<file path="config.mk">
export PLATFORM = asap7
export DESIGN_NAME = mpr_ctx_scheduler
export DESIGN_NICKNAME = d
export VERILOG_FILES = /design/src/rtl/mpr_ctx_pkg.sv /design/src/rtl/mpr_prio_enc.sv /design/src/rtl/mpr_ctx_scheduler.sv
export SDC_FILE = /design/constraint.sdc
export NUM_CORES = 1
export LEC_CHECK = 0
export BUFFER_PORTS_ARGS = -buffer_cell BUFx2_ASAP7_75t_R
export CORE_MARGIN = 1
export CORE_UTILIZATION = 30
export CORNER = WC
export CTS_CLUSTER_SIZE = 24
export DETAILED_ROUTE_END_ITERATION = 8
export GPL_ROUTABILITY_DRIVEN = 0
export RECOVER_POWER = 100
export SETUP_SLACK_MARGIN = 20.0
export SLEW_MARGIN = 10
export SYNTH_ARGS = -nofsm -noshare
export SYNTH_HDL_FRONTEND = slang
export SYNTH_SLANG_ARGS = --single-unit
</file>
<file path="constraint.sdc">
# times in ps, capacitances in fF
create_clock -name clk -period 567 [get_ports clk]
set_input_delay 56.7 -clock clk [delete_from_list [all_inputs] [get_ports clk]]
set_output_delay 56.7 -clock clk [all_outputs]
set_load 10 [all_outputs]
</file>
<file path="src/rtl/mpr_ctx_pkg.sv">
// Shared types and constants for the MPR context scheduler.
package mpr_ctx_pkg;

  localparam int unsigned DEF_NUM_SLOTS = 4;
  localparam int unsigned ADDR_W        = 32;

  // Pipeline mux select encoding.
  localparam logic MPR_PATH    = 1'b0;
  localparam logic NORMAL_PATH = 1'b1;

  typedef enum logic [1:0] {
    ST_IDLE    = 2'd0,
    ST_SAVE    = 2'd1,
    ST_RESTORE = 2'd2
  } state_e;

endpackage

</file>
<file path="src/rtl/mpr_prio_enc.sv">
// Lowest-index-first priority encoder.
//   req     : request vector
//   valid_c : any request bit set (combinational)
//   idx_c   : index of the lowest set bit, 0 when none (combinational)
module mpr_prio_enc #(
  parameter int unsigned N = 4,
  parameter int unsigned W = $clog2(N)
) (
  input  logic [N-1:0] req,
  output logic         valid_c,
  output logic [W-1:0] idx_c
);

  // Walk from the top down so the lowest set bit is the last assignment.
  always_comb begin
    valid_c = 1'b0;
    idx_c   = '0;
    for (int i = N - 1; i >= 0; i--) begin
      if (req[i]) begin
        valid_c = 1'b1;
        idx_c   = W'(i);
      end
    end
  end

endmodule

</file>
<file path="src/rtl/mpr_ctx_scheduler.sv">
// Schedules saves of suspended pipeline contexts into MPR slots and restores
// them once the address they wait on is freed.
//   ctx_req/ctx_addr        : save request (held until ctx_ack) and miss address
//   freed_valid/freed_addr  : strobe announcing a freed address
//   slot_save/slot_restore  : one-hot strobes to the MPR slots
//   path_sel                : pipeline mux select (MPR_PATH during save/restore)
//   ctx_ack/resume_valid    : completion pulses; resume_slot names the slot
//   ctx_stall               : combinational, request pending with all slots locked
//   freed_miss              : freed address matched no waiting slot
//   lock_vec                : current lock bit per slot
module mpr_ctx_scheduler
  import mpr_ctx_pkg::*;
#(
  parameter int unsigned NUM_SLOTS  = DEF_NUM_SLOTS,
  parameter int unsigned SLOT_IDX_W = $clog2(NUM_SLOTS)
) (
  input  logic                  clk,
  input  logic                  rst_n,
  input  logic                  ctx_req,
  input  logic [ADDR_W-1:0]     ctx_addr,
  input  logic                  freed_valid,
  input  logic [ADDR_W-1:0]     freed_addr,
  output logic [NUM_SLOTS-1:0]  slot_save,
  output logic [NUM_SLOTS-1:0]  slot_restore,
  output logic                  path_sel,
  output logic                  ctx_ack,
  output logic                  ctx_stall,
  output logic                  resume_valid,
  output logic [SLOT_IDX_W-1:0] resume_slot,
  output logic                  freed_miss,
  output logic [NUM_SLOTS-1:0]  lock_vec
);

  localparam logic [NUM_SLOTS-1:0] ONE_HOT0 = NUM_SLOTS'(1);

  state_e                state;
  logic [SLOT_IDX_W-1:0] cur_slot;
  logic [ADDR_W-1:0]     save_addr;
  logic [NUM_SLOTS-1:0]  lock_q;
  logic [NUM_SLOTS-1:0]  ready_q;
  logic [ADDR_W-1:0]     tag_q [NUM_SLOTS];

  logic                  free_valid_c;
  logic [SLOT_IDX_W-1:0] free_idx_c;
  logic                  rdy_valid_c;
  logic [SLOT_IDX_W-1:0] rdy_idx_c;
  logic [NUM_SLOTS-1:0]  match_c;
  logic [NUM_SLOTS-1:0]  ready_nxt_c;

  mpr_prio_enc #(.N(NUM_SLOTS), .W(SLOT_IDX_W)) u_free_enc (
    .req     (~lock_q),
    .valid_c (free_valid_c),
    .idx_c   (free_idx_c)
  );

  mpr_prio_enc #(.N(NUM_SLOTS), .W(SLOT_IDX_W)) u_ready_enc (
    .req     (ready_q),
    .valid_c (rdy_valid_c),
    .idx_c   (rdy_idx_c)
  );

  // Tag compare against registered state: a slot being saved is not yet
  // locked, and an already-ready slot is excluded.
  always_comb begin
    match_c = '0;
    for (int i = 0; i < NUM_SLOTS; i++) begin
      match_c[i] = freed_valid && lock_q[i] && !ready_q[i] && (tag_q[i] == freed_addr);
    end
  end

  // New ready bits from the freed strobe, minus the slot being restored.
  always_comb begin
    ready_nxt_c = ready_q | match_c;
    if (state == ST_RESTORE) begin
      ready_nxt_c = ready_nxt_c & ~(ONE_HOT0 << cur_slot);
    end
  end

  assign ctx_stall = ctx_req && (&lock_q);
  assign lock_vec  = lock_q;

  // FSM, slot bookkeeping and registered outputs.
  always_ff @(posedge clk) begin
    if (!rst_n) begin
      state        <= ST_IDLE;
      cur_slot     <= '0;
      save_addr    <= '0;
      lock_q       <= '0;
      ready_q      <= '0;
      for (int i = 0; i < NUM_SLOTS; i++) tag_q[i] <= '0;
      slot_save    <= '0;
      slot_restore <= '0;
      path_sel     <= NORMAL_PATH;
      ctx_ack      <= 1'b0;
      resume_valid <= 1'b0;
      resume_slot  <= '0;
      freed_miss   <= 1'b0;
    end else begin
      slot_save    <= '0;
      slot_restore <= '0;
      path_sel     <= NORMAL_PATH;
      ctx_ack      <= 1'b0;
      resume_valid <= 1'b0;
      freed_miss   <= freed_valid && (match_c == '0);
      ready_q      <= ready_nxt_c;

      case (state)
        ST_IDLE: begin
          if (rdy_valid_c) begin
            state        <= ST_RESTORE;
            cur_slot     <= rdy_idx_c;
            slot_restore <= ONE_HOT0 << rdy_idx_c;
            path_sel     <= MPR_PATH;
            resume_valid <= 1'b1;
            resume_slot  <= rdy_idx_c;
          end else if (ctx_req && !ctx_ack && free_valid_c) begin
            // The ack cycle still sees the old request high; skip it.
            state     <= ST_SAVE;
            cur_slot  <= free_idx_c;
            save_addr <= ctx_addr;
            slot_save <= ONE_HOT0 << free_idx_c;
            path_sel  <= MPR_PATH;
          end
        end
        ST_SAVE: begin
          lock_q[cur_slot] <= 1'b1;
          tag_q[cur_slot]  <= save_addr;
          ctx_ack          <= 1'b1;
          state            <= ST_IDLE;
        end
        ST_RESTORE: begin
          lock_q[cur_slot] <= 1'b0;
          state            <= ST_IDLE;
        end
        default: state <= ST_IDLE;
      endcase
    end
  end

endmodule

</file>
# After elaboration in Yosys (flattened, before gate mapping)
# Memories as Yosys holds them, arrays and structs flattened.
# Index checks and enable logic that the tools add are counted.
[word_totals] word_cells=105 regBits=58 rom_bits=0 mem_bits_rw=128 output_inout_bits=19 n_memories=1 latch_bits=0 inputBits=68
[memory_table] name="tag_q" depth=4 width=32 rd=4 rd_clocked_by_memory_dff=0 write_ports=4 line_no="mpr_ctx_scheduler.sv:41" text="logic [ADDR_W-1:0] tag_q [NUM_SLOTS];"
[classes] bitwise_logic=11 shift=3 muxes=34 div_mod_pow=0 eq_ne=6 n_mul=0 reduce_logical=35 order_cmp=2 add_sub_neg=0
[op_table] operator="32-bit equality test" count=4
[op_table] operator="32-bit 2-to-1 mux" count=1
[op_table] operator="32-bit OR reduction" count=1
[op_table] operator="2-bit 2-to-1 mux" count=13
[op_table] operator="1-bit logical AND" count=17
[op_table] operator="1-bit 2-to-1 mux" count=17
[op_table] operator="4-bit inverter" count=3
[op_table] operator="1-bit by 2-bit left shift with 4-bit output, first input constant" count=3
[op_table] operator="4-bit bitwise AND" count=2
[op_table] operator="4-bit OR" count=2
[op_table] operator="4-bit one-hot mux with 2 select lines" count=1
[op_table] operator="2-bit AND reduction" count=3
[op_table] operator="3-bit AND reduction" count=2
[op_table] operator="1-bit zero test" count=5
[op_table] operator="4-bit zero test" count=1
[op_table] operator="4-bit 2-to-1 mux" count=1
[op_table] operator="1-bit inverter" count=4
[op_table] operator="4-bit AND reduction" count=1
[op_table] operator="2-bit nonzero test" count=2
[op_table] operator="4-bit OR reduction" count=1
[op_table] operator="2-bit by 3-bit less-than comparator with 1-bit output, second input constant" count=1
[op_table] operator="3-bit OR reduction" count=1
[op_table] operator="1-bit demux with 2-bit select" count=1
[op_table] operator="2-bit by 1-bit equality test with 1-bit output, second input constant" count=1
[op_table] operator="other kinds (3)" count=3

# Longest topological paths before layout
# Gate-level depths: netlist of the first run.
[depth] depth_word=8 depth_mapped=10 depth_no_buf=6

# Hierarchy
# From an unflattened synthesis of the first run, not the netlist that was laid out.
[hier_totals] hier_cells=887 hier_area_um2=128.464
[modules_own_cells] mod="mpr_ctx_scheduler" cells_each=875 n_inst=1 seq_area_each_um2=54.238 area_per_inst_um2=127.356
[modules_own_cells] mod="mpr_prio_enc" cells_each=6 n_inst=2 seq_area_each_um2=0.000 area_per_inst_um2=0.554

# Worst setup path after synthesis of the first run
# No wires, ideal clock.
[synth_path] path_type="register to register" from="reg lock_q[2], in the netlist lock_vec[2]" to="reg save_addr[13]" t_required_ps=539.7 stages_incl_launch_ff=10 t_arrival_ps=447.0 synth_period_minus_slack_ps=474.3 path_slack_ps=92.7 path_buffers=3 setup_time_ps=27.3 path_cell_list="DFFHQNx1 -> OR4x2 -> INVx1 -> OR3x1 -> OR5x1 -> BUFx6f -> BUFx4f -> NAND2x1 -> OA211x2 -> BUFx3"
[synth_between] elab_chain_cells=6
[synth_rtl] item="from (decl)" line_no="mpr_ctx_scheduler.sv:39" text="logic [NUM_SLOTS-1:0] lock_q;"
[synth_rtl] item="from (signal assigned)" line_no="mpr_ctx_scheduler.sv:88" text="lock_q <= '0;"
[synth_rtl] item="from (signal, indexed assignment)" line_no="mpr_ctx_scheduler.sv:126" text="lock_q[cur_slot] <= 1'b1;"
[synth_rtl] item="from (signal, indexed assignment)" line_no="mpr_ctx_scheduler.sv:132" text="lock_q[cur_slot] <= 1'b0;"
[synth_rtl] item="4-bit inverter" line_no="mpr_ctx_scheduler.sv:51" text=".req (~lock_q),"
[synth_rtl] item="1-bit 2-to-1 mux (3 in a row)" line_no="mpr_prio_enc.sv:19" text="if (req[i]) begin"
[synth_rtl] item="1-bit logical AND" line_no="mpr_ctx_scheduler.sv:116" text="end else if (ctx_req && !ctx_ack && free_valid_c) begin"
[synth_rtl] item="3-bit AND reduction (no line)"
[synth_rtl] item="to (signal assigned)" line_no="mpr_ctx_scheduler.sv:120" text="save_addr <= ctx_addr;"
[synth_rtl] item="to (decl)" line_no="mpr_ctx_scheduler.sv:38" text="logic [ADDR_W-1:0] save_addr;"
# Every way passes these cells.
# A chain may end at the register's enable or synchronous reset.

==> results of run 1 <==
layer usage:
layer	track usage	vias up	routed length (um)
M1	-	3235	-
M2	0.152	4516	1240
M3	0.117	392	1320
M4	0.0188	72	225
M5	0.0206	0	110
M6	0	0	0
M7	0	-	0
power by group through the flow:
stage | logic (mW) | clock network (mW) | registers (mW)
floorplan | 0.0857 | 0 | 0.347
global route | 0.0995 | 0.368 | 0.340
detailed placement | 0.0912 | 0 | 0.349
finish | 0.0948 | 0.354 | 0.339
CTS | 0.0950 | 0.358 | 0.340
global placement | 0.0909 | 0 | 0.349
cell type report:
class                           instances  area [sq um]  area share
Sequential cell                       186          54.2       0.373
Tap cell                              158          4.61      0.0317
Clock buffer                           22          6.94      0.0477
Inverter                              106          4.65      0.0320
Multi-Input combinational cell        550          63.2       0.435
Clock inverter                          9          1.91      0.0131
Timing Repair Buffer                  133          9.87      0.0679
registers in the layout, summed over array words and instances, names as in the netlist:
signal and count:
ctx_ack 1, path_sel 1, state 2, resume_valid 1, slot_restore 4, ready_q 4
freed_miss 1, resume_slot 2, tag_q 128, lock_vec 4, cur_slot 2, save_addr 32
slot_save 4
logic make-up (layout without fill, tap and decap cells):
| family | count (synthesis) | after routing | share of synthesized area |
|---|---|---|---|
| DFF | 186 | 186 | 0.390 |
| xor gates and xnor gates | 116 | 116 | 0.134 |
| and+or+nand+nor | 242 | 242 | 0.159 |
| AOI/OAI and AO/OA | 192 | 192 | 0.162 |
| buffers and inverters | 326 | 270 | 0.154 |
tightest hold or removal path, stage by stage:
cell,delay [ps]
BUFx2_ASAP7_75t_R,23
BUFx2_ASAP7_75t_R,26
OA211x2_ASAP7_75t_R,46
cells in the mapped netlist, drive strengths merged:
cell type  instances  area, sq um
AOI21              6        0.700
OA21               2        0.204
INV              106         4.64
AO221              4        0.583
AO22               3        0.394
AO32               1        0.117
BUF              220         16.8
AND2               4        0.350
XOR2              32         5.13
AND4               8        0.816
AND5               5        0.583
AND3              13         1.14
OR3                8        0.700
NOR2               5        0.496
OR4               19         1.95
OAI22              5        0.729
OA211            165         19.2
AO21               6        0.525
OR5               12         1.40
OR2                3        0.262
NAND2            165         14.4
DFFHQN           186         54.2
XNOR2             84         13.5
final timing paths:
check | startpoint | endpoint
min reg2reg | ready_q[1] | ready_q[1]
max reg2reg | state[0] | tag_q[3][17]
min | ctx_addr[23] | save_addr[23]
max | state[0] | tag_q[3][17]
metrics by stage:
step | instance area [sq um] | total power, mW | std cells
floorplan | 139 | 0.433 | 1062
global placement | 134 | 0.440 | 1099
detailed placement | 134 | 0.440 | 1099
CTS | 146 | 0.793 | 1164
global route | 145 | 0.808 | 1164
finish | 145 | 0.789 | 1164
layout by cell type (no fill, tap or decap), types with 4 or more instances in the layout:
master and count:
OR4x1_ASAP7_75t_R 18, DFFHQNx1_ASAP7_75t_R 186, XNOR2x2_ASAP7_75t_R 84, OAI22x1_ASAP7_75t_R 5, NAND2x1_ASAP7_75t_R 165, AOI21x1_ASAP7_75t_R 6, AND4x1_ASAP7_75t_R 8, OR5x1_ASAP7_75t_R 12
CKINVDCx6p67_ASAP7_75t_R 4, OR3x1_ASAP7_75t_R 8, AND5x1_ASAP7_75t_R 5, BUFx16f_ASAP7_75t_R 16, AO221x1_ASAP7_75t_R 4, AND3x1_ASAP7_75t_R 13, AO21x1_ASAP7_75t_R 6, OA211x2_ASAP7_75t_R 165
XOR2x2_ASAP7_75t_R 32, NOR2x1_ASAP7_75t_R 5, BUFx2_ASAP7_75t_R 128, AND2x2_ASAP7_75t_R 4, INVx1_ASAP7_75t_R 105
==> summary.log, run 1 <==
qor: power.switching_power 0.193 mW
qor: yosys.synth_cell_types 28
qor: yosys.synthesis.area_per_instance 0.131 sq um
qor: drt.drc_errors 0
qor: drt.first_iter_violations 201
qor: power.power_frac_comb 0.120
qor: drt.postRouteAntennaNets 0
qor: worst_setup_path.criticalPathCategory reg -> reg
qor: worst_setup_path.wp_depth 5
qor: floorplan.floorplan.io_pins 87
qor: yosys.synth_nets 1130
qor: worst_setup_path.crit_fanout 65
qor: sta.final_worst_clock_skew 11.3 ps
qor: worst_setup_path.reg2reg_slack 58 ps
qor: placement.port_buffers 86
qor: floorplan.die_width 23.5 um
qor: floorplan.fp.dieArea 553 sq um
qor: sta.max_slew_vio_count 63
qor: cells_and_area.synthToLayoutAreaGrowth 4.67%
qor: sta.period_share 0.897
qor: floorplan.start_util 0.304
qor: power.switching_share 0.244
qor: clock_tree.cts_htree_levels 4
qor: cells_and_area.final_layout_size_suffix_gt1_frac 0.453
qor: flow_run.drv.max_cap_violation_count 0
qor: global_route.vias_in_the_first_global_route 7503
qor: yosys.flip_flop_and_latch_count_after_synthesis 186
qor: run_status.failed_checks slew limit
qor: worst_setup_path.start_kind flop
qor: drt.routedWlPerCell 2.49 um
qor: power.power.ir.vdd_worst 0.00293 V
qor: clock_tree.cts.sinks 186
qor: sta.setup_repair_after_global_routing_missed_its_margin no
qor: worst_setup_path.reg2reg_depth 5
qor: clock_tree.maximum_root_to_sink_buffer_count 2
qor: cells_and_area.final_stage_net_count 1062
qor: clock_tree.post-cts-setup-buffers 0
qor: clock_tree.clk-insertion-delay-late 117 ps
qor: power.register_share_of_total_power 0.430
qor: sta.worst_slew_pin_slew 366 ps
qor: worst_setup_path.cp_top_family buffers and inverters
qor: global_route.gr-usage-all-layers 0.0628
qor: sta.fmax 1.97 GHz
qor: cells_and_area.final.fill_count 2038
qor: placement.hpwlAfterDp 2110 um
qor: global_route.grt_max_degree 109
qor: cells_and_area.final_core_util 0.318
qor: floorplan.floorplan.die.height 23.5 um
qor: worst_setup_path.crit_path_max_delay_cell_type BUFx3_ASAP7_75t_R
qor: clock_tree.clk_pin_slew_worst_paths 23 ps
qor: floorplan.core.rowCount 79
qor: worst_setup_path.timing.critical_path.buf_inv 2
qor: yosys.synth_sequential_area_ratio 0.390
qor: worst_setup_path.critPathMaxStageDelay 137 ps
qor: sta.fin_ws 58.4 ps
qor: worst_hold_path.hold-path-cell-count 3
qor: clock_tree.tritoncts built
qor: yosys.syn-instance-count 1062
qor: clock_tree.num_cts_buffers 17
qor: placement.place_worst_setup_slack 67.9 ps
qor: power.internal_power 0.594 mW
qor: drt.via_per_inst 7.06
qor: cells_and_area.antennaDiodeCount 0
qor: worst_setup_path.cp_cell_sequence INVx1, AND2x2, AND3x1, BUFx3, OA211x2
qor: power.power_density 5430 nW/um^2
qor: yosys.synthesis.area 139 sq um
qor: sta.finalSetupViolCount 0
qor: worst_hold_path.hold_path.class in -> reg
qor: worst_setup_path.worst_ep_required_time 656 ps
qor: global_route.grt_pass1_wl 4300 um
qor: sta.hold_viol_final 0
qor: power.leakage_power 1760 nW
qor: worst_setup_path.cp_data_arrival_time 598 ps
qor: yosys.yosysWarnings 1
qor: sta.period_minus_slack 509 ps
qor: clock_tree.post_cts_resize_count 0
qor: clock_tree.hold_buffers 34
qor: worst_setup_path.setup.worst_path.end_class flop
qor: clock_tree.clock-root-buffer BUFx8_ASAP7_75t_R
qor: sta.tns 0 ps
qor: drt.routed_wirelength 2900 um
qor: power.share_clk_of_total_power 0.449
qor: sta.final_worst_hold_slack 15.6 ps
qor: global_route.total_grt_overflow 0
qor: sta.timing.slew.headroom -0.145
qor: floorplan.fp.coreArea 457 sq um
qor: drt.firstDrtPassIters 4
qor: drt.count_of_vias_placed_by_the_detailed_router 8215
qor: run_status.run_status complete, but fails checks
Power figures use the tool's default switching activity.
==> run 2, diff against run 1 <==
--- a/config.mk
+++ b/config.mk
@@ -14,2 +14,3 @@
 export GPL_ROUTABILITY_DRIVEN = 0
+export PLACE_DENSITY = 0.46
 export RECOVER_POWER = 100
--- a/constraint.sdc
+++ b/constraint.sdc
@@ -4,2 +4,2 @@
 set_output_delay 56.7 -clock clk [all_outputs]
-set_load 10 [all_outputs]
+set_load 1 [all_outputs]
==> run 2 against run 1 <==
Against the previous run: the flow still finishes with violations (slew limit); routed wire length increased by 9.3%; cell count up 0.26%; power decreased by 0.62%; sequential share of layout area is 0.18 points higher.
==> summary.log, run 2 (same netlist as run 1, synthesis figures left out) <==
qor: floorplan.core.rowCount 79
qor: sta.tns 0 ps
qor: cells_and_area.final_layout_size_suffix_gt1_frac 0.455
qor: floorplan.fp.dieArea 553 sq um
qor: floorplan.die_width 23.5 um
qor: clock_tree.post-cts-setup-buffers 0
qor: drt.count_of_vias_placed_by_the_detailed_router 8171
qor: drt.drc_errors 0
qor: floorplan.floorplan.io_pins 87
qor: clock_tree.post_cts_resize_count 0
qor: run_status.run_status complete, but fails checks
qor: clock_tree.clock-root-buffer BUFx8_ASAP7_75t_R
qor: cells_and_area.multi_input_comb_area 63.2 sq um
qor: floorplan.fp.coreArea 457 sq um
qor: cells_and_area.largest_registers tag_q (128), save_addr (32)
qor: drt.firstDrtPassIters 4
qor: cells_and_area.final_stage_net_count 1065
qor: worst_setup_path.reg2reg_slack 49 ps
qor: floorplan.start_util 0.304
qor: clock_tree.num_cts_buffers 17
qor: sta.worst_slew_pin_slew 349 ps
qor: worst_setup_path.start_kind flop
qor: clock_tree.clk_pin_slew_worst_paths 22 ps
qor: worst_setup_path.setup.worst_path.end_class flop
qor: sta.timing.slew.headroom -0.0903
qor: drt.via_per_inst 7.00
qor: cells_and_area.antennaDiodeCount 0
qor: drt.postRouteAntennaNets 0
qor: clock_tree.cts.sinks 186
qor: flow_run.drv.max_cap_violation_count 0
qor: run_status.failed_checks slew limit
qor: sta.fmax 1.93 GHz
qor: cells_and_area.largest_register_ffs 128
qor: global_route.grt_pass1_wl 4560 um
qor: power.power.ir.vdd_worst 0.00261 V
qor: worst_hold_path.hold_path.class in -> reg
qor: worst_setup_path.cp_data_arrival_time 610 ps
qor: worst_setup_path.crit_fanout 65
qor: floorplan.floorplan.die.height 23.5 um
qor: placement.port_buffers 86
qor: drt.routed_wirelength 3170 um
qor: global_route.vias_in_the_first_global_route 7305
qor: sta.final_worst_clock_skew 9.98 ps
qor: power.leakage_power 1760 nW
qor: sta.period_share 0.914
qor: clock_tree.maximum_root_to_sink_buffer_count 2
qor: global_route.total_grt_overflow 0
qor: placement.hpwlAfterDp 2280 um
qor: clock_tree.clk-insertion-delay-late 117 ps
qor: clock_tree.cts_htree_levels 4
qor: cells_and_area.final.fill_count 2144
qor: cells_and_area.final-seq-area 54.2 sq um
qor: sta.finalSetupViolCount 0
qor: sta.hold_viol_final 0
qor: drt.routedWlPerCell 2.71 um
qor: clock_tree.hold_buffers 34
qor: cells_and_area.synthToLayoutAreaGrowth 4.17%
qor: sta.final_worst_hold_slack 14.4 ps
qor: worst_setup_path.worst_ep_required_time 659 ps
qor: global_route.grt_max_degree 66
qor: global_route.gr-usage-all-layers 0.0688
qor: cells_and_area.most_frequent_cells_in_the_layout DFFHQNx1_ASAP7_75t_R, NAND2x1_ASAP7_75t_R, OA211x2_ASAP7_75t_R
qor: sta.setup_repair_after_global_routing_missed_its_margin no
qor: sta.period_minus_slack 518 ps
qor: cells_and_area.final_common_cell DFFHQNx1_ASAP7_75t_R
qor: sta.max_slew_vio_count 66
qor: drt.first_iter_violations 210
qor: clock_tree.tritoncts built
qor: cells_and_area.regMostFlops tag_q
qor: power.power_density 5420 nW/um^2
qor: worst_setup_path.criticalPathCategory reg -> reg
run 2: cell count changes in the layout (fill, tap and decap cells not counted):
cell,previous run,this run
CKINVDCx6p67_ASAP7_75t_R,4,0
INVx3_ASAP7_75t_R,1,3
BUFx3_ASAP7_75t_R,2,3
INVx2_ASAP7_75t_R,1,0
INVx5_ASAP7_75t_R,2,3
BUFx2_ASAP7_75t_R,128,131
INVx6_ASAP7_75t_R,2,0
BUFx10_ASAP7_75t_R,1,2
BUFx4f_ASAP7_75t_R,1,3
run 2: routing by layer:
layer  global-route usage  vias to the layer above  routed length, um
M5                 0.0169                        0                 77
M4                 0.0226                       62                180
M6                      0                        0                  0
M2                  0.166                     4575               1420
M7                      0                        -                  0
M1                      -                     3241                  -
M3                  0.131                      293               1490
run 2: critical path, cell delays in order, from the launching register on:
cell and delay (ps):
DFFHQNx1_ASAP7_75t_R 115, INVx1_ASAP7_75t_R 33, AND2x2_ASAP7_75t_R 37, AND3x1_ASAP7_75t_R 37
BUFx3_ASAP7_75t_R 133, AO21x1_ASAP7_75t_R 65, AND2x2_ASAP7_75t_R 30
run 2: layout make-up:
cell class / count / share of cell area
clock buffers: 26 / 0.0515
clock inverters: 5 / 0.00312
inverters: 106 / 0.0322
multi-input cells: 550 / 0.437
flip-flops and latches: 186 / 0.375
well taps: 158 / 0.0318
repair buffers: 136 / 0.0698
run 2: final timing paths:
| path | to | start | cells past startpoint |
|---|---|---|---|
| worst max-delay path | lock_vec[3] | state[0] | 6 |
| worst min-delay path | save_addr[19] | ctx_addr[19] | 3 |
| worst max register to register | lock_vec[3] | state[0] | 6 |
| worst min register to register | resume_slot[1] | resume_slot[1] | 2 |
run 2: power by group:
group          internal, mW  total [mW]  leakage [nW]  switching (mW)
Clock                 0.223       0.351           169           0.127
Combinational        0.0506      0.0934          1110          0.0417
Sequential            0.326       0.340           486          0.0128
Total                 0.600       0.784          1760           0.182
run 2: per-stage QoR:
step / instances / power, mW / area, sq um / setup WS, ps / utilization
detailed placement: 1102 / 0.441 / 135 / 70.3 / 0.294
finish: 1167 / 0.784 / 145 / 48.9 / 0.316
CTS: 1167 / 0.792 / 145 / 68.6 / 0.317
global route: 1167 / 0.805 / 145 / 30.6 / 0.316
floorplan: 1062 / 0.431 / 139 / 93.1 / -
global placement: 1102 / 0.441 / 135 / 77.6 / 0.294
==> run 3, diff against run 2 <==
MAX_ROUTING_LAYER = M5   (was not set)
==> run 3 against run 2 <==
Against the previous run: the flow still finishes with violations (slew limit); combinational power about the same; worst hold slack improved by 0.71 ps; clock-buffer cell count fell by 1; fmax is 2.6% higher; power increased by 1.2%; final area rose by 0.50%; highest routed layer unchanged.
==> summary.log, run 3 (same netlist as run 1, synthesis figures left out) <==
qor: run_status.run_status complete, but fails checks
qor: run_status.failed_checks slew limit
qor: worst_setup_path.setup.worst_path.end_class flop
qor: worst_setup_path.timing.critical_path.buf_inv 2
qor: clock_tree.tritoncts built
qor: floorplan.floorplan.die.height 23.5 um
qor: global_route.vias_in_the_first_global_route 7348
qor: worst_setup_path.reg2reg_slack 62 ps
qor: power.power.ir.vdd_worst 0.00298 V
qor: drt.firstDrtPassIters 4
qor: clock_tree.clock-root-buffer BUFx8_ASAP7_75t_R
qor: cells_and_area.final_layout_size_suffix_gt1_frac 0.455
qor: worst_setup_path.crit_path_max_delay_cell_type BUFx3_ASAP7_75t_R
qor: sta.period_minus_slack 505 ps
qor: clock_tree.cts_htree_levels 4
qor: floorplan.start_util 0.304
qor: floorplan.floorplan.io_pins 87
qor: cells_and_area.final_core_util 0.318
qor: worst_setup_path.criticalPathCategory reg -> reg
qor: floorplan.die_width 23.5 um
qor: power.leakage_power 1770 nW
qor: floorplan.fp.dieArea 553 sq um
qor: drt.first_iter_violations 298
qor: drt.postRouteAntennaNets 0
qor: worst_hold_path.worst_hold_startpoint ctx_addr[17]
qor: sta.worst_slew_pin_slew 324 ps
qor: drt.routedWlPerCell 2.67 um
qor: cells_and_area.synthToLayoutAreaGrowth 4.69%
qor: global_route.grt_max_degree 72
qor: global_route.total_grt_overflow 0
qor: clock_tree.maximum_root_to_sink_buffer_count 2
qor: sta.finalSetupViolCount 0
qor: sta.max_slew_vio_count 59
qor: placement.placed_cells 1102
qor: global_route.gr-usage-all-layers 0.0889
qor: worst_setup_path.worst_ep_required_time 656 ps
qor: global_route.use_m2 0.168
qor: worst_hold_path.hold_path.class in -> reg
qor: worst_setup_path.reg2reg_depth 5
qor: cells_and_area.final_common_cell DFFHQNx1_ASAP7_75t_R
qor: worst_hold_path.hold_end save_addr[17]
qor: worst_setup_path.crit_fanout 65
qor: clock_tree.post_cts_resize_count 0
qor: placement.hpwlAfterDp 2260 um
qor: cells_and_area.final-instance-count-excl-fill 1168
qor: cells_and_area.regMostFlops tag_q
qor: placement.port_buffers 86
qor: worst_setup_path.start_kind flop
qor: cells_and_area.antennaDiodeCount 0
qor: sta.hold_viol_final 0
qor: worst_setup_path.critPathMaxStageDelay 145 ps
qor: sta.tns 0 ps
qor: cells_and_area.largest_registers tag_q (128), save_addr (32)
qor: worst_hold_path.hold-path-cell-count 3
qor: drt.count_of_vias_placed_by_the_detailed_router 8120
qor: worst_setup_path.cp_top_family buffers and inverters
qor: drt.drc_errors 0
qor: global_route.global_route.peak_usage_layer M2
qor: sta.setup_repair_after_global_routing_missed_its_margin no
qor: worst_setup_path.setup.worst_path.start state[0]
qor: clock_tree.num_cts_buffers 17
qor: clock_tree.cts.sinks 186
qor: worst_setup_path.cp_cell_sequence INVx1, AND2x2, AND3x1, BUFx3, OA211x2
qor: global_route.gr-usage-m4 0.0225
qor: floorplan.fp.coreArea 457 sq um
qor: global_route.grt_pass1_wl 4560 um
qor: drt.via_per_inst 6.95
qor: cells_and_area.most_frequent_cells_in_the_layout DFFHQNx1_ASAP7_75t_R, NAND2x1_ASAP7_75t_R, OA211x2_ASAP7_75t_R
qor: cells_and_area.final_stage_net_count 1065
qor: sta.period_share 0.890
qor: drt.routed_wirelength 3120 um
qor: flow_run.drv.max_cap_violation_count 0
qor: sta.timing.slew.headroom -0.0125
qor: worst_setup_path.crit-reg2reg-capture tag_q[3][14]
qor: worst_setup_path.worst_r2r_startpoint state[0]
qor: worst_setup_path.cp_data_arrival_time 594 ps
qor: sta.fmax 1.98 GHz
qor: sta.final_worst_clock_skew 9.54 ps
qor: clock_tree.clk-insertion-delay-late 117 ps
qor: power.power_density 5450 nW/um^2
qor: global_route.grt_use_m3 0.129
qor: floorplan.core.rowCount 79
qor: cells_and_area.largest_register_ffs 128
qor: clock_tree.clk_pin_slew_worst_paths 22 ps
## run 3: cell types whose count changed in the layout (fill, tap and decap cells not counted)
cell,previous run,this run
CKINVDCx6p67_ASAP7_75t_R,0,1
INVx3_ASAP7_75t_R,3,4
BUFx10_ASAP7_75t_R,2,3
INVx6_ASAP7_75t_R,0,1
BUFx4f_ASAP7_75t_R,3,2
BUFx3_ASAP7_75t_R,3,2
INVx5_ASAP7_75t_R,3,1
BUFx6f_ASAP7_75t_R,1,2
CKINVDCx5p33_ASAP7_75t_R,0,1
BUFx2_ASAP7_75t_R,131,130
## run 3: timing repair
action	in CTS	in global routing
setup buffers	0	0
hold buffers	34	0
endpoints found under the hold margin	33	0
## run 3: worst max path at each step
stage | cells past startpoint | to | slack [ps]
after detailed placement | 7 | save_addr[16] | 72
after CTS | 7 | save_addr[16] | 67
after global routing | 5 | tag_q[3][14] | 40
final | 5 | tag_q[3][14] | 62
after floorplan | 9 | save_addr[13] | 93
after global placement | 7 | save_addr[14] | 78
## run 3: layer usage
metal	wire [um]	share of wire
M3	1450	0.46
M5	68	0.022
M6	0	0
M7	0	0
M2	1430	0.46
M4	166	0.053
## run 3: report_power, final
group / leakage (nW) / switching, mW / internal, mW
sequential: 486 / 0.0128 / 0.326
combinational: 1110 / 0.0416 / 0.0507
clock: 174 / 0.132 / 0.227
## run 3: metrics by stage
step                      hold WS [ps]  setup slack [ps]  power [mW]  cell area (sq um)
after floorplan                   60.9              93.1       0.431                139
after global placement            97.4              78.5       0.441                135
after detailed placement          97.6              71.9       0.440                135
after CTS                         10.6              67.3       0.799                146
after global routing              8.27              39.9       0.815                145
final                             15.1              62.2       0.793                145
## run 3: worst min-delay path: cells and delay by family
kind / cells / cell delay, ps
AOI/OAI and AO/OA: 1 / 46
buffers and inverters: 2 / 49
## run 3: layout make-up
cell class / instances / area (sq um)
fill: 2091 / 312
inverter: 106 / 4.67
sequential: 186 / 54.2
clock buffer: 25 / 7.46
clock inverter: 7 / 1.11
timing repair buffer: 136 / 10.2
multi-input combinational: 550 / 63.2
tap: 158 / 4.61
